===== src/rtl/vram_pkg.sv =====
// Shared constants, state encoding and helpers for the VRAM write engine.
package vram_pkg;

  localparam int unsigned H_PIXELS = 128;
  localparam int unsigned V_PIXELS = 96;
  localparam int unsigned ADDR_W   = 14;

  // Last on-screen address; everything above it is off the 96-row frame.
  localparam logic [ADDR_W-1:0] LAST_ADDR = ADDR_W'(H_PIXELS * V_PIXELS - 1);

  typedef enum logic [1:0] {
    StIdle  = 2'd0,
    StWrite = 2'd1,
    StFill  = 2'd2
  } state_e;

  // {r, g, b}
  typedef logic [2:0] rgb_t;

  // Row-major with a power-of-two stride, so the address is a plain concatenation.
  function automatic logic [ADDR_W-1:0] xy_to_addr(input logic [6:0] x, input logic [6:0] y);
    return {y, x};
  endfunction

endpackage


===== src/rtl/vram_fill_counter.sv =====
// Frame-walk address counter used by the fill engine; flags the last on-screen address.
module vram_fill_counter
  import vram_pkg::*;
(
  input  logic              clk,
  input  logic              reset_n,
  input  logic              clr,
  input  logic              en,
  output logic [ADDR_W-1:0] count,
  output logic              tc
);

  // Count up on each issued fill write; clear restarts the walk at address 0.
  always_ff @(posedge clk) begin
    if (!reset_n || clr) begin
      count <= '0;
    end else if (en) begin
      count <= count + ADDR_W'(1);
    end
  end

  assign tc = (count == LAST_ADDR);

endmodule


===== src/rtl/vram_writer.sv =====
// Write-side engine for the 128x96 3-bit-RGB video memory.
// Accepts pixel commands on a valid/ready handshake and issues them only inside the
// display controller's write window. Define VRAM_WRITER_FILL_EN to build the
// whole-frame fill engine (FILL state, address counter, colour latch, fill_done).
module vram_writer #(
  parameter int unsigned H_PIXELS = 128,
  parameter int unsigned V_PIXELS = 96,
  parameter int unsigned ADDR_W   = 14
) (
  input  logic                        clk,
  input  logic                        reset_n,
  input  logic                        cmd_valid,
  output logic                        cmd_ready,
  input  logic [$clog2(H_PIXELS)-1:0] cmd_x,
  input  logic [6:0]                  cmd_y,
  input  logic [2:0]                  cmd_rgb,
  input  logic                        fill_start,
  input  logic [2:0]                  fill_rgb,
  input  logic                        wr_allow,
  output logic                        vram_we,
  output logic [ADDR_W-1:0]           vram_addr,
  output logic [2:0]                  vram_rgb,
  output logic                        busy,
  output logic                        fill_done,
  output logic                        oob_err
);

  import vram_pkg::*;

  localparam logic [6:0] YLim = 7'(V_PIXELS);

  state_e     state_q;
  logic [6:0] x_q;
  logic [6:0] y_q;
  rgb_t       rgb_q;

`ifdef VRAM_WRITER_FILL_EN
  rgb_t              fill_rgb_q;
  logic [ADDR_W-1:0] fill_cnt;
  logic              fill_tc;

  vram_fill_counter u_fill_counter (
    .clk     (clk),
    .reset_n (reset_n),
    .clr     ((state_q == StIdle) && fill_start),
    .en      ((state_q == StFill) && wr_allow),
    .count   (fill_cnt),
    .tc      (fill_tc)
  );
`else
  logic unused_fill;
  assign unused_fill = ^{fill_start, fill_rgb};
  assign fill_done   = 1'b0;
`endif

  // Control FSM; every output is a register and the strobes default low each cycle.
  always_ff @(posedge clk) begin
    if (!reset_n) begin
      state_q    <= StIdle;
      cmd_ready  <= 1'b0;
      busy       <= 1'b0;
      vram_we    <= 1'b0;
      vram_addr  <= '0;
      vram_rgb   <= '0;
      oob_err    <= 1'b0;
      x_q        <= '0;
      y_q        <= '0;
      rgb_q      <= '0;
`ifdef VRAM_WRITER_FILL_EN
      fill_done  <= 1'b0;
      fill_rgb_q <= '0;
`endif
    end else begin
      vram_we <= 1'b0;
      oob_err <= 1'b0;
`ifdef VRAM_WRITER_FILL_EN
      fill_done <= 1'b0;
`endif
      unique case (state_q)
        StIdle: begin
          cmd_ready <= 1'b1;
          busy      <= 1'b0;
`ifdef VRAM_WRITER_FILL_EN
          // A fill request takes priority over a command presented in the same cycle.
          if (fill_start) begin
            state_q    <= StFill;
            cmd_ready  <= 1'b0;
            busy       <= 1'b1;
            fill_rgb_q <= fill_rgb;
          end else
`endif
          if (cmd_valid && cmd_ready) begin
            if (cmd_y < YLim) begin
              state_q   <= StWrite;
              cmd_ready <= 1'b0;
              busy      <= 1'b1;
              x_q       <= 7'(cmd_x);
              y_q       <= cmd_y;
              rgb_q     <= cmd_rgb;
            end else begin
              // Off-screen row: consume the command but flag it instead of writing.
              oob_err <= 1'b1;
            end
          end
        end
        StWrite: begin
          if (wr_allow) begin
            vram_we   <= 1'b1;
            vram_addr <= ADDR_W'(xy_to_addr(x_q, y_q));
            vram_rgb  <= rgb_q;
            state_q   <= StIdle;
            cmd_ready <= 1'b1;
            busy      <= 1'b0;
          end
        end
`ifdef VRAM_WRITER_FILL_EN
        StFill: begin
          if (wr_allow) begin
            vram_we   <= 1'b1;
            vram_addr <= ADDR_W'(fill_cnt);
            vram_rgb  <= fill_rgb_q;
            if (fill_tc) begin
              fill_done <= 1'b1;
              state_q   <= StIdle;
              cmd_ready <= 1'b1;
              busy      <= 1'b0;
            end
          end
        end
`endif
        default: begin
          state_q <= StIdle;
        end
      endcase
    end
  end

endmodule


===== config.mk =====
export PLATFORM = ihp-sg13g2
export DESIGN_NAME = vram_writer
export DESIGN_NICKNAME = d
export VERILOG_FILES = /design/src/rtl/vram_pkg.sv /design/src/rtl/vram_fill_counter.sv /design/src/rtl/vram_writer.sv
export SDC_FILE = /design/constraint.sdc
export NUM_CORES = 1
export LEC_CHECK = 0
export ABC_AREA = 1
export ABC_CLOCK_PERIOD_IN_PS = 1000
export BUFFER_PORTS_ARGS = -buffer_cell sg13g2_buf_4
export CORE_AREA = 20 20 104 107
export DETAILED_ROUTE_END_ITERATION = 6
export DIE_AREA = 0 0 124 127
export HOLD_SLACK_MARGIN = 0.08
export PLACE_DENSITY = 0.78
export SLEW_MARGIN = 30
export SYNTH_ARGS = -nofsm -noshare
export SYNTH_HDL_FRONTEND = slang
export SYNTH_HIERARCHICAL = 1
export SYNTH_SLANG_ARGS = --single-unit

===== constraint.sdc =====
create_clock -name clk -period 1 [get_ports clk]
set_input_delay 0.1 -clock clk [delete_from_list [all_inputs] [get_ports clk]]
set_output_delay 0.1 -clock clk [all_outputs]
set_load 0.05 [all_outputs]

===== ihp-sg13g2_excerpts/config.mk =====
# Excerpt of ihp-sg13g2/config.mk
# The design's config.mk overrides what is set with ?=.
export DONT_USE_CELLS += \
sg13g2_lgcp_1 \
sg13g2_sighold \
sg13g2_slgcp_1 \
sg13g2_dfrbp_2
export MIN_ROUTING_LAYER    ?= Metal2
export MAX_ROUTING_LAYER    ?= Metal5

===== ihp-sg13g2_excerpts/tech.lef =====
# Excerpt of ihp-sg13g2/lef/sg13g2_tech.lef
LAYER Metal1
  TYPE ROUTING ;
  DIRECTION HORIZONTAL ;
  PITCH 0.42 ;
  WIDTH 0.16 ;
END Metal1
LAYER Metal2
  TYPE ROUTING ;
  DIRECTION VERTICAL ;
  PITCH 0.48 ;
  WIDTH 0.20 ;
END Metal2
LAYER Metal3
  TYPE ROUTING ;
  DIRECTION HORIZONTAL ;
  PITCH 0.42 ;
  WIDTH 0.20 ;
END Metal3
LAYER Metal4
  TYPE ROUTING ;
  DIRECTION VERTICAL ;
  PITCH 0.48 ;
  WIDTH 0.20 ;
END Metal4
LAYER Metal5
  TYPE ROUTING ;
  DIRECTION HORIZONTAL ;
  PITCH 0.42 ;
  WIDTH 0.20 ;
END Metal5
# Excerpt of ihp-sg13g2/lef/sg13g2_stdcell.lef
SITE CoreSite
  CLASS CORE ;
  SIZE 0.48 BY 3.78 ;
END CoreSite

===== ihp-sg13g2_excerpts/setRC.tcl =====
# Excerpt of ihp-sg13g2/setRC.tcl
# Resistance in kohm and capacitance in pF, per um of wire. Final timing uses extracted values instead.
set_layer_rc -layer Metal2 -resistance 2.53519E-03 -capacitance 1.69121E-04
set_layer_rc -layer Metal3 -resistance 1.54329E-03 -capacitance 1.82832E-04
set_layer_rc -layer Metal4 -resistance 6.31424E-04 -capacitance 1.66454E-04
set_layer_rc -layer Metal5 -resistance 6.84051E-04 -capacitance 8.57431E-05
set_wire_rc -signal -resistance 2.07259E-03 -capacitance 1.73072E-04
set_wire_rc -clock -resistance 2.48603E-03 -capacitance 1.44812E-04

===== ihp-sg13g2_excerpts/cells.lib =====
/* Excerpt of the cell library that the flow read, with its values unchanged. It holds, for a
   selection of cell families, the type with the most total area after synthesis of the first run.
   Some cells of the worst setup path after layout of the first run are included. Delay tables are
   given for some arcs of that path, cut to the rows and columns near its slews and loads. Further
   tables are examples, with their first few index points only. Other cells, attributes and tables
   are omitted. */
/* ihp-sg13g2/lib/sg13g2_stdcell_typ_1p20V_25C.lib */
library (sg13g2_stdcell_typ_1p20V_25C) {
  delay_model : table_lookup;
  capacitive_load_unit (1,pf);
  leakage_power_unit : "1pW";
  time_unit : "1ns";
  voltage_unit : "1V";
  input_threshold_pct_fall : 50;
  input_threshold_pct_rise : 50;
  nom_temperature : 25;
  nom_voltage : 1.2;
  output_threshold_pct_fall : 50;
  output_threshold_pct_rise : 50;
  slew_lower_threshold_pct_fall : 20;
  slew_lower_threshold_pct_rise : 20;
  slew_upper_threshold_pct_fall : 80;
  slew_upper_threshold_pct_rise : 80;
  operating_conditions (sg13g2_stdcell_typ_1p20V_25C) {
    process : 1;
    temperature : 25;
    voltage : 1.2;
  }
  lu_table_template (TIMING_DELAY_7x7ds1) {
    variable_1 : input_net_transition;
    variable_2 : total_output_net_capacitance;
  }
  power_lut_template (passive_POWER_7x1ds1) {
    variable_1 : input_transition_time;
  }
  cell (sg13g2_a21oi_1) {
    area : 9.072;
    cell_leakage_power : 114.477;
    pin (Y) {
      direction : "output";
      function : "!((A1*A2)+B1)";
      max_capacitance : 0.3;
    }
    pin (A1) {
      direction : "input";
      capacitance : 0.00301392;
      rise_capacitance : 0.00298592;
      fall_capacitance : 0.00304192;
    }
    pin (A2) {
      direction : "input";
      capacitance : 0.00304949;
      rise_capacitance : 0.00309582;
      fall_capacitance : 0.00300316;
    }
    pin (B1) {
      direction : "input";
      capacitance : 0.00287829;
      rise_capacitance : 0.0029488;
      fall_capacitance : 0.00280779;
    }
  }
  cell (sg13g2_buf_1) {
    area : 7.2576;
    pin (X) {
      direction : "output";
      function : "A";
      max_capacitance : 0.3;
      timing () {
        related_pin : "A";
        timing_sense : positive_unate;
        timing_type : combinational;
        cell_fall (TIMING_DELAY_7x7ds1) {
          index_1 ("0.0186, 0.0966, 0.174");
          index_2 ("0.0234, 0.039");
          values ( \
            "0.107891, 0.142774", \
            "0.142136, 0.177085", \
            "0.163464, 0.198522" \
          );
        }
      }
    }
    pin (A) {
      direction : "input";
      capacitance : 0.00226339;
      rise_capacitance : 0.00229273;
      fall_capacitance : 0.00223405;
    }
  }
  cell (sg13g2_dfrbpq_1) {
    area : 48.9888;
    cell_leakage_power : 510.516;
    pin (Q) {
      direction : "output";
      function : "IQ";
      max_capacitance : 0.3;
    }
    pin (CLK) {
      direction : "input";
      capacitance : 0.00276968;
      rise_capacitance : 0.00296935;
      fall_capacitance : 0.00253673;
      internal_power () {
        rise_power (passive_POWER_7x1ds1) {
          index_1 ("0.0186, 0.0966, 0.174");
          values ( \
            "0.0110468, 0.0106605, 0.0106869" \
          );
        }
      }
    }
    pin (D) {
      direction : "input";
      capacitance : 0.00141962;
      rise_capacitance : 0.00140953;
      fall_capacitance : 0.00142972;
    }
    pin (RESET_B) {
      direction : "input";
      capacitance : 0.00508666;
      rise_capacitance : 0.00509659;
      fall_capacitance : 0.00507838;
    }
    ff (IQ,IQN) {
      clear : "RESET_B'";
      clocked_on : "CLK";
      next_state : "D";
    }
  }
  cell (sg13g2_dlygate4sd3_1) {
    area : 16.3296;
    pin (X) {
      direction : "output";
      function : "A";
      max_capacitance : 0.3;
      timing () {
        related_pin : "A";
        timing_sense : positive_unate;
        timing_type : combinational;
        cell_fall (TIMING_DELAY_7x7ds1) {
          index_1 ("0.0186, 0.0966, 0.174");
          index_2 ("0.001, 0.0234");
          values ( \
            "0.35893, 0.437052", \
            "0.402075, 0.480173", \
            "0.438218, 0.516379" \
          );
        }
      }
    }
    pin (A) {
      direction : "input";
      capacitance : 0.00150175;
      rise_capacitance : 0.00148316;
      fall_capacitance : 0.00152035;
    }
  }
  cell (sg13g2_inv_1) {
    area : 5.4432;
    cell_leakage_power : 63.0032;
    pin (Y) {
      direction : "output";
      function : "!(A)";
      max_capacitance : 0.3;
    }
    pin (A) {
      direction : "input";
      capacitance : 0.00286745;
      rise_capacitance : 0.0029192;
      fall_capacitance : 0.00281571;
    }
  }
  cell (sg13g2_nand2_1) {
    area : 7.2576;
    cell_leakage_power : 81.2456;
    pin (Y) {
      direction : "output";
      function : "!(A*B)";
      max_capacitance : 0.3;
      timing () {
        related_pin : "A";
        timing_sense : negative_unate;
        timing_type : combinational;
        cell_rise (TIMING_DELAY_7x7ds1) {
          index_1 ("0.0966, 0.174, 0.3294");
          index_2 ("0.001, 0.0234, 0.039");
          values ( \
            "0.0437056, 0.129513, 0.174291", \
            "0.0541793, 0.163308, 0.213434", \
            "0.0673349, 0.215685, 0.278617" \
          );
        }
      }
    }
    pin (A) {
      direction : "input";
      capacitance : 0.00288593;
      rise_capacitance : 0.00292764;
      fall_capacitance : 0.00284422;
    }
    pin (B) {
      direction : "input";
      capacitance : 0.00297812;
      rise_capacitance : 0.00309603;
      fall_capacitance : 0.0028602;
    }
  }
  cell (sg13g2_nand2_2) {
    area : 10.8864;
    pin (Y) {
      direction : "output";
      function : "!(A*B)";
      max_capacitance : 0.6;
      timing () {
        related_pin : "B";
        timing_sense : negative_unate;
        timing_type : combinational;
        cell_rise (TIMING_DELAY_7x7ds1) {
          index_1 ("0.0186, 0.0966");
          index_2 ("0.001, 0.0468");
          values ( \
            "0.0246127, 0.0903247", \
            "0.0487727, 0.133504" \
          );
        }
      }
    }
    pin (A) {
      direction : "input";
      capacitance : 0.00559162;
      rise_capacitance : 0.00568422;
      fall_capacitance : 0.00549903;
    }
    pin (B) {
      direction : "input";
      capacitance : 0.00571313;
      rise_capacitance : 0.00595231;
      fall_capacitance : 0.00547395;
    }
  }
  cell (sg13g2_nand3_1) {
    area : 9.072;
    pin (Y) {
      direction : "output";
      function : "!(A*B*C)";
      max_capacitance : 0.3;
      timing () {
        related_pin : "C";
        timing_sense : negative_unate;
        timing_type : combinational;
        cell_fall (TIMING_DELAY_7x7ds1) {
          index_1 ("0.0186, 0.0966, 0.174");
          index_2 ("0.001, 0.0234");
          values ( \
            "0.0571511, 0.192513", \
            "0.0828929, 0.223763", \
            "0.099889, 0.250183" \
          );
        }
      }
    }
    pin (A) {
      direction : "input";
      capacitance : 0.00287977;
      rise_capacitance : 0.00291574;
      fall_capacitance : 0.0028438;
    }
    pin (B) {
      direction : "input";
      capacitance : 0.00300949;
      rise_capacitance : 0.00311491;
      fall_capacitance : 0.00290407;
    }
    pin (C) {
      direction : "input";
      capacitance : 0.00297917;
      rise_capacitance : 0.00310025;
      fall_capacitance : 0.00285809;
    }
  }
  cell (sg13g2_nor2b_1) {
    area : 9.072;
    pin (Y) {
      direction : "output";
      function : "!(A+!B_N)";
      max_capacitance : 0.3;
      timing () {
        related_pin : "B_N";
        timing_sense : positive_unate;
        timing_type : combinational;
        cell_rise (TIMING_DELAY_7x7ds1) {
          index_1 ("0.0186, 0.0966");
          index_2 ("0.001, 0.0234");
          values ( \
            "0.0718906, 0.203199", \
            "0.105429, 0.236985" \
          );
        }
      }
    }
    pin (A) {
      direction : "input";
      capacitance : 0.00292348;
      rise_capacitance : 0.00299738;
      fall_capacitance : 0.00284958;
    }
    pin (B_N) {
      direction : "input";
      capacitance : 0.00226593;
      rise_capacitance : 0.00229613;
      fall_capacitance : 0.00223574;
    }
  }
  cell (sg13g2_o21ai_1) {
    area : 9.072;
    cell_leakage_power : 126.64;
    pin (Y) {
      direction : "output";
      function : "!((A1+A2)*B1)";
      max_capacitance : 0.3;
    }
    pin (A1) {
      direction : "input";
      capacitance : 0.00337155;
      rise_capacitance : 0.00346418;
      fall_capacitance : 0.00327892;
    }
    pin (A2) {
      direction : "input";
      capacitance : 0.0033406;
      rise_capacitance : 0.00352754;
      fall_capacitance : 0.00315366;
    }
    pin (B1) {
      direction : "input";
      capacitance : 0.00320963;
      rise_capacitance : 0.00329962;
      fall_capacitance : 0.00311964;
    }
  }
}

# Cells and area after synthesis of the first run, for the excerpt's cell types
# synth_cell_usage
cell	count	total_area_um2
dfrbpq_1	39	1910.6
nand2_1	33	239.5
inv_1	36	196.0
o21ai_1	20	181.4
a21oi_1	19	172.4
nor2b_1	15	136.1
buf_1	10	72.6
nand3_1	2	18.1
nand2_2	1	10.9
other types (10)	30	304.8
total	205	3242.3

# Cell delays on the worst setup path of the routed design of the first run
# With extracted wires. A load is pins plus wire; the timer also models wire resistance, so a delay can differ from the table's value at that load.
# layout_path_start
kind	in2reg
port_arrival_ns	0.1000
# layout_arcs
cell	pins	edge_in_out	wire_delay_in_ns	in_slew_ns	fanout	output_load_pF	cell_delay_ns
dlygate4sd3_1	A->X	fall->fall	0.0000	0.0000	1	0.0064	0.3677
buf_4	A->X	fall->fall	0.0001	0.0464	2	0.0101	0.0821
nand2_2	B->Y	fall->rise	0.0001	0.0236	3	0.0088	0.0375
nand3_1	C->Y	rise->fall	0.0000	0.0311	3	0.0109	0.1214
buf_1	A->X	fall->fall	0.0001	0.1137	7	0.0364	0.1756
nand2_1	A->Y	fall->rise	0.0006	0.1186	1	0.0042	0.0599
nor2b_1	B_N->Y	rise->rise	0.0000	0.0458	1	0.0036	0.0990
# layout_capture
t_arrival_ns	1.0441
required_ns	1.1030
setup_slack_ns	0.0589

==> results.py, run 1 <==
metrics = {
    "clock_tree": {
        "cts_tree": "built",
        "cts_max_level": 3,
        "cts.sinks": 39,
        "clk_latency_ps": 220,
        "cts_inserted_buffers": 9,
        "cts_max_path_buffers": 2,
        "clk_pin_slew_worst_paths_ps": 40,
        "cts_root_buf": "buf_4",
    },
    "final_layout": {
        "synthToLayoutAreaGrowth_pct": 33.5,
        "num_antenna_cells": 0,
        "fin_nets": 330,
        "fin_util_pct": 62.3,
        "drive_gt1_share_pct": 18.8,
        "fill_cells": 386,
    },
    "global_routing": {
        "grt_max_degree": 9,
        "antenna_found_initial": 0,
        "grtUsageTotal_pct": 5.63,
        "grt_pass1_vias": 1543,
        "grt-ovfl-total": 0,
        "grt_pass1_wl_um": 9510,
    },
    "timing": {
        "tns_ps": 0,
        "maxSlewHeadroom_pct": 93.6,
        "post-route-min-period_ps": 941,
        "holdWs_ps": 107,
        "timing.final.crit_share_pct": 94.1,
        "drv_fanout": 0,
        "final-hold-violation-count": 0,
        "skew_ps": 4.45,
        "tightestPinTransition_ps": 160,
        "maxSlewViolCount": 0,
        "setup_slack_ps": 58.9,
        "max_freq_mhz": 1060,
        "setup_viol_count_final": 0,
    },
    "worst_setup_path": {
        "cp-endpoint": "y_q[0]",
        "cp-end-kind": "flop",
        "cp.required_ps": 1100,
        "crit_fanout": 7,
        "crit_path_start_kind": "input port",
        "crit_type": "input port to flop",
        "arrival_ps": 1040,
        "crit_start": "cmd_y[6]",
        "r2r_cells": 6,
        "r2r-end": "y_q[0]",
        "r2r_setup_slack_ps": 80,
        "crit-reg2reg-launch": "cmd_ready",
    },
    "routing": {
        "first_iter_violations": 71,
        "vias": 1430,
        "drt-vias-per-instance": 4.70,
        "wl_um": 5820,
        "dr.pass1.iters": 4,
        "ant_nets": 0,
        "wl_per_cell_um": 19.2,
        "drc_errors": 0,
    },
    "logic_synthesis": {
        "synth_top_flop_cell": "dfrbpq_1",
        "synth_area_leaders": "dfrbpq_1 59%, nand2_1 7.4%, inv_1 6.0%, o21ai_1 5.6%, a21oi_1 5.3%",
        "seq_area_frac_synth_pct": 58.9,
        "netlist_instances": 205,
        "avgSynthCellArea_um2": 15.8,
        "yosysMostFrequentCell": "dfrbpq_1",
        "ys_top_cells_by_count": "39 x dfrbpq_1, 36 x inv_1, 33 x nand2_1",
        "synth_top_area_cell": "dfrbpq_1",
        "synth-seq-cells": 39,
        "ys.warnings.count": 3,
        "ys_types": 19,
        "netlist_area_um2": 3240,
        "synth.top_cell.area_share_pct": 58.9,
    },
    "floorplanning": {
        "io_pins": 47,
        "rows": 22,
        "core_region_area_um2": 6950,
        "dieArea_um2": 15700,
        "fp.dieW_um": 124,
        "start_util_pct": 46.7,
        "die_h_um": 127,
        "tap_cells": 0,
    },
    "run_status": {
        "status": "completed",
    },
    "placed_design": {
        "dp_slack_ps": 71.8,
        "io_buffers": 41,
        "hpwl_um": 4670,
        "gp_congestion": 0.512,
    },
    "pwr": {
        "leakage_nw": 185,
        "powerDensity_nw_per_um2": 745,
        "irDropWorstVdd_v": 0.00492,
        "power_mw": 3.23,
    },
    "min_path": {
        "hold_path.class": "input port to flop",
        "hold_depth": 4,
    },
    "flow_run": {
        "cap_violations": 0,
    },
}
==> placed cells by master (no fill, tap or decap), types with 2 or more instances in the layout <==
master | netlist | layout
buf_4 | 1 | 50
dfrbpq_1 | 39 | 39
tiehi | 1 | 39
inv_1 | 36 | 37
nand2_1 | 33 | 33
o21ai_1 | 20 | 20
a21oi_1 | 19 | 19
buf_1 | 10 | 17
nand4_1 | 15 | 15
nor2b_1 | 15 | 15
nor2_1 | 6 | 6
buf_2 | 2 | 4
dlygate4sd3_1 | 0 | 3
nand3_1 | 2 | 2
==> through the flow <==
step	area [µm²]	cells
5_1_grt	4330	304
6_report	4330	304
2_1_floorplan	3520	243
4_1_cts	4300	302
3_3_place_gp	4130	290
3_5_place_dp	4130	290
==> cells by family after synthesis <==
group,after synthesis,synth area share (%)
AND/OR/NAND/NOR,74,19.5
buffers and inverters,51,10.2
AO/OA/AOI/OAI,39,10.9
flip-flops,39,58.9
other,2,0.448
==> power breakdown <==
group	switching [mW]	internal, mW	total, mW
sequential	0.0198	2.20	2.22
clock	0.332	0.332	0.664
combinational	0.191	0.147	0.338
total	0.543	2.68	3.23
==> how the worst min path moves through the flow <==
stage | startpoint | end | slack [ps]
final | wr_allow | busy | 110
after global placement | reset_n | rgb_q[2] | 280
after detailed placement | x_q[4] | vram_addr[4] | 280
after floorplan | cmd_y[5] | y_q[5] | 240
after global routing | wr_allow | busy | 100
after CTS | cmd_y[5] | y_q[5] | 90
==> sequential cells by signal, indices dropped and copies added, names as in the netlist, 3 cells and up <==
name and flops:
vram_rgb 3, vram_addr 14, rgb_q 3, x_q 7, y_q 7
==> critical path: stages <==
cell	delay [ps]
dlygate4sd3_1	370
buf_4	80
nand2_2	40
nand3_1	120
buf_1	180
nand2_1	60
nor2b_1	100
==> what timing repair did <==
item	in CTS	in global routing
hold buffers	2	1
endpoints found under the hold margin	4	1
gates resized for setup	0	2
setup buffers	0	1
endpoints found under the setup margin	0	8
==> layout make-up <==
type	count	area, µm²	area share, %
Timing Repair Buffer	65	804	18.6
Tie cell	40	290	6.71
Multi-Input combinational cell	113	985	22.8
Clock inverter	1	5.44	0.126
Inverter	37	203	4.69
Sequential cell	39	1910	44.1
Clock buffer	9	131	3.02
==> metal layers <==
metal / wire, µm / vias to the layer above / global-route usage, %
Metal1: - / 834 / -
Metal2: 3230 / 592 / 15.1
Metal3: 2550 / 4 / 8.36
Metal4: 47 / 0 / 0
Metal5: 0 / - / 0
Note: power is estimated with default switching activity, not from simulation.
==> run 2, diff against run 1 <==
ABC_AREA = default   (was 1)
CORE_AREA = 20 20 103 106   (was 20 20 104 107)
DIE_AREA = 0 0 123 126   (was 0 0 124 127)
PLACE_DENSITY = 0.79   (was 0.78)
==> results.py, run 2 <==
metrics = {
    "pwr": {
        "leakage_nw": 185,
        "switching_power_mw": 0.476,
        "power_frac_clock_pct": 23.9,
        "switching_share_pct": 15.1,
        "irDropWorstVdd_v": 0.00853,
        "power_mw": 3.15,
        "pwr-share-comb_pct": 7.1,
        "p_int_mw": 2.67,
        "powerDensity_nw_per_um2": 719,
        "seq_power_share_pct": 69.0,
    },
    "timing": {
        "final-hold-violation-count": 0,
        "rsz0062_at_grt": "no",
        "skew_ps": 4.72,
        "timing.final.crit_share_pct": 94.3,
        "setup_viol_count_final": 0,
        "maxSlewViolCount": 0,
        "maxSlewHeadroom_pct": 94.0,
        "drv_fanout": 0,
        "max_freq_mhz": 1060,
        "post-route-min-period_ps": 943,
        "tightestPinTransition_ps": 151,
        "tns_ps": 0,
        "setup_slack_ps": 56.8,
        "holdWs_ps": 101,
    },
    "worst_setup_path": {
        "arrival_ps": 1050,
        "cp-end-kind": "flop",
        "crit_fanout": 5,
        "r2r_cells": 4,
        "cp.required_ps": 1100,
        "crit_type": "input port to flop",
        "crit_path_start_kind": "input port",
    },
    "routing": {
        "drc_errors": 0,
        "vias": 1349,
        "ant_nets": 0,
        "wl_um": 5380,
        "first_iter_violations": 37,
        "dr.pass1.iters": 4,
        "wl_per_cell_um": 19.3,
        "drt-vias-per-instance": 4.84,
    },
    "final_layout": {
        "synthToLayoutAreaGrowth_pct": 35.8,
        "instances_no_fill": 279,
        "drive_gt1_share_pct": 20.1,
        "fin_nets": 299,
        "final_cell_mix": "52 x buf_4, 39 x tiehi, 38 x dfrbpq_1",
        "postLayoutCellArea_um2": 4380,
        "fill_cells": 337,
        "regMostFlops": "vram_addr",
        "largest_registers": "vram_addr (14), x_q (7), y_q (7)",
        "fin_util_pct": 63.8,
        "num_antenna_cells": 0,
        "largest_reg_flops": 14,
        "layout_commonest_cell": "buf_4",
    },
    "global_routing": {
        "grt_pass1_wl_um": 8810,
        "grt-busiest-layer": "Metal2",
        "grtUsageTotal_pct": 5.19,
        "metal3_usage_pct": 8.06,
        "use_metal4_pct": 0,
        "grt_pass1_vias": 1457,
        "grt_max_degree": 9,
        "antenna_found_initial": 0,
        "grt-ovfl-total": 0,
        "grtUsagemetal2_pct": 13.5,
    },
    "logic_synthesis": {
        "ys.warnings.count": 3,
        "yosysMostFrequentCell": "dfrbpq_1",
        "synth-seq-cells": 39,
        "netlist_instances": 173,
        "netlist_area_um2": 3220,
        "synth_top_area_cell": "dfrbpq_1",
        "synth_area_leaders": "dfrbpq_1 59%, and2_1 8.4%, mux2_1 8.4%, a21oi_1 5.3%, nand3_1 5.1%",
        "avgSynthCellArea_um2": 18.6,
        "ys_top_cells_by_count": "39 x dfrbpq_1, 30 x and2_1, 19 x a21oi_1",
        "synth.top_cell.area_share_pct": 59.3,
        "synth_top_flop_cell": "dfrbpq_1",
        "seq_area_frac_synth_pct": 59.3,
        "ys_types": 19,
    },
    "floorplanning": {
        "tap_cells": 0,
        "core_region_area_um2": 6870,
        "start_util_pct": 47.0,
        "dieArea_um2": 15500,
        "fp.dieW_um": 123,
        "rows": 22,
        "die_h_um": 126,
        "io_pins": 47,
    },
    "flow_run": {
        "cap_violations": 0,
    },
    "placed_design": {
        "numPlacedInstances": 260,
        "dp_slack_ps": 67.8,
        "hpwl_um": 4310,
        "placed_area_um2": 4150,
        "gp_congestion": 0.493,
        "io_buffers": 41,
    },
    "clock_tree": {
        "cts_max_path_buffers": 2,
        "clk_latency_ps": 220,
        "cts_inserted_buffers": 9,
        "clk_pin_slew_worst_paths_ps": 40,
        "cts_max_level": 3,
        "cts_setup_buffers": 0,
        "cts_tree": "built",
        "cts_root_buf": "buf_4",
        "cts.sinks": 39,
    },
    "min_path": {
        "hold_path.class": "input port to flop",
        "hold_depth": 3,
    },
    "run_status": {
        "status": "completed",
    },
}
-- run 2: cell count changes after synthesis, moves of 13 or more --
cell / change
nor2b_1: -13
mux2_1: +15
and2_1: +30
inv_1: -33
nand2_1: -15
nand3_1: +16
nand4_1: -15
o21ai_1: -15
-- run 2: worst max-delay path, stage by stage --
cell and delay (ps):
dlygate4sd3_1 350, buf_4 100, nand3_1 60, dlygate4sd3_1 390
nor2_1 50
-- run 2: cell type report --
cell class,count,area (µm²),area share (%)
tie cells,40,290,6.63
clock inverters,1,5.44,0.124
clock buffers,15,174,3.98
flip-flops and latches,39,1910,43.7
inverters,3,16.3,0.373
repair buffers,66,822,18.8
multi-input cells,115,1160,26.4
-- run 2: routing by layer --
| metal | routed length [µm] | up-vias |
|---|---|---|
| Metal3 | 2490 | 6 |
| Metal2 | 2850 | 570 |
| Metal1 | - | 773 |
| Metal4 | 40 | 0 |
| Metal5 | 0 | - |
-- run 2: power groups by stage --
stage,combinational [mW],sequential (mW),clock (mW)
after floorplan,0.123,2.21,0
after global placement,0.212,2.20,0
after detailed placement,0.215,2.20,0
after CTS,0.223,2.17,0.776
after global routing,0.246,2.17,0.838
final,0.225,2.17,0.752
-- run 2: path summary, 6_finish.rpt --
| check | end | startpoint | slack (ps) |
|---|---|---|---|
| hold / removal | y_q[6] | cmd_y[6] | 100 |
| setup reg to reg | y_q[3] | cmd_ready | 90 |
| hold reg to reg | vram_addr[12] | vram_addr[12] | 300 |
| setup / recovery | oob_err | cmd_y[5] | 60 |
-- run 2: cell families after synthesis --
| family | Yosys count | share of synthesized area [%] |
|---|---|---|
| and+or+nand+nor | 74 | 19.9 |
| buffers and inverters | 17 | 4.39 |
| DFF | 39 | 59.3 |
| AOI/OAI and AO/OA | 26 | 7.60 |
| other | 2 | 0.450 |
| muxes | 15 | 8.44 |
-- run 2: repair_timing --
action / in CTS / in global routing
hold buffers: 3 / 0
setup endpoints to repair: 0 / 4
endpoints found under the hold margin: 2 / 0
resized for setup: 0 / 1
==> run 3, diff against run 2 <==
PLACE_DENSITY = 0.72   (was 0.79)
==> results.py, run 3 (synthesis results as in run 2) <==
metrics = {
    "floorplanning": {
        "core_region_area_um2": 6870,
        "io_pins": 47,
        "dieArea_um2": 15500,
        "tap_cells": 0,
        "fp.dieW_um": 123,
        "start_util_pct": 47.0,
        "die_h_um": 126,
        "rows": 22,
    },
    "worst_setup_path": {
        "cp-end-kind": "flop",
        "crit_path_start_kind": "input port",
        "crit-reg2reg-launch": "state_q[0]",
        "cp.required_ps": 1100,
        "crit_type": "input port to flop",
        "arrival_ps": 1060,
        "crit_fanout": 5,
        "crit_start": "cmd_y[5]",
    },
    "routing": {
        "ant_nets": 0,
        "first_iter_violations": 43,
        "wl_per_cell_um": 19.5,
        "dr.pass1.iters": 4,
        "dr_wl_metal3_um": 2560,
        "drt-vias-per-instance": 4.87,
        "wl_um": 5390,
        "highest_layer": "Metal4",
        "wirelength_metal2_um": 2770,
        "vias": 1350,
        "routed-wl-metal4_um": 65,
        "drc_errors": 0,
    },
    "clock_tree": {
        "cts.sinks": 39,
        "cts_tree": "built",
        "cts_inserted_buffers": 9,
        "clk_latency_ps": 220,
        "cts_max_path_buffers": 2,
        "cts_root_buf": "buf_4",
        "clk_pin_slew_worst_paths_ps": 40,
        "cts_max_level": 3,
    },
    "placed_design": {
        "dp_slack_ps": 77.6,
        "gp_congestion": 0.494,
        "hpwl_um": 4300,
        "io_buffers": 41,
    },
    "timing": {
        "setup_slack_ps": 37.1,
        "tns_ps": 0,
        "max_freq_mhz": 1040,
        "timing.final.crit_share_pct": 96.3,
        "rsz0062_at_grt": "no",
        "final-hold-violation-count": 0,
        "post-route-min-period_ps": 963,
        "skew_ps": 3.81,
        "maxSlewViolCount": 0,
        "tightestPinTransition_ps": 149,
        "maxSlewHeadroom_pct": 94.0,
        "setup_viol_count_final": 0,
        "drv_fanout": 0,
    },
    "final_layout": {
        "fin_nets": 297,
        "regMostFlops": "vram_addr",
        "drive_gt1_share_pct": 19.9,
        "largest_reg_flops": 14,
        "largest_registers": "vram_addr (14), x_q (7), y_q (7)",
        "fin_util_pct": 63.4,
        "num_antenna_cells": 0,
        "final_cell_mix": "50 x buf_4, 39 x tiehi, 38 x dfrbpq_1",
        "fill_cells": 359,
        "synthToLayoutAreaGrowth_pct": 34.9,
        "layout_commonest_cell": "buf_4",
    },
    "pwr": {
        "powerDensity_nw_per_um2": 723,
        "leakage_nw": 181,
        "irDropWorstVdd_v": 0.00843,
        "power_mw": 3.15,
    },
    "flow_run": {
        "cap_violations": 0,
    },
    "global_routing": {
        "grt-ovfl-total": 0,
        "grt_pass1_vias": 1451,
        "grt_pass1_wl_um": 8900,
        "antenna_found_initial": 0,
        "grtUsageTotal_pct": 5.25,
        "grt_max_degree": 9,
    },
    "min_path": {
        "hp-start": "wr_allow",
        "hold_path.class": "input port to flop",
    },
    "run_status": {
        "status": "completed",
    },
}
-- run 3: cell types whose count changed in the layout (fill, tap and decap cells not counted) --
cell   previous run  this run
buf_1            24        23
buf_2             2         3
buf_4            52        50
-- run 3: cell type report --
type | count | area [µm²] | area share [%]
clock buffers | 15 | 174 | 4.00
tie cells | 40 | 290 | 6.67
inverters | 3 | 16.3 | 0.375
flip-flops and latches | 39 | 1910 | 44.0
repair buffers | 64 | 795 | 18.3
multi-input cells | 115 | 1160 | 26.6
clock inverters | 1 | 5.44 | 0.125
-- run 3: routing by layer --
layer / global-route usage, % / up-vias
Metal5: 0 / -
Metal4: 0.0930 / 0
Metal3: 8.36 / 14
Metal2: 13.2 / 566
Metal1: - / 770
-- run 3: critical path, cell delays in order --
cell           delay, ps
dlygate4sd3_1        350
buf_4                110
nand3_1               60
dlygate4sd3_1        390
nor2_1                60
-- run 3: final timing paths --
path / end / slack [ps] / cells after the start
min reg2reg: vram_addr[12] / 300 / 2
max reg2reg: x_q[3] / 80 / 4
max: oob_err / 40 / 5
min: vram_addr[13] / 90 / 3
-- run 3: power by group --
part           internal (mW)  switching (mW)  total, mW
clock                  0.400           0.353      0.753
combinational          0.112           0.108      0.220
sequential              2.16          0.0152       2.17
total                   2.67           0.476       3.15
-- run 3: repair_timing --
item / 4_1_cts / 5_1_grt
hold buffers: 2 / 1
hold endpoints to repair: 1 / 1
gates resized for setup: 0 / 1
setup buffers: 0 / 0
endpoints found under the setup margin: 0 / 3
-- run 3: metrics by stage --
step,hold WS (ps),instance area (µm²),std cells
after global placement,280,4120,258
after CTS,83.0,4330,276
after global routing,87.7,4350,277
after detailed placement,283,4120,258
final,87.9,4350,277
after floorplan,185,3500,211
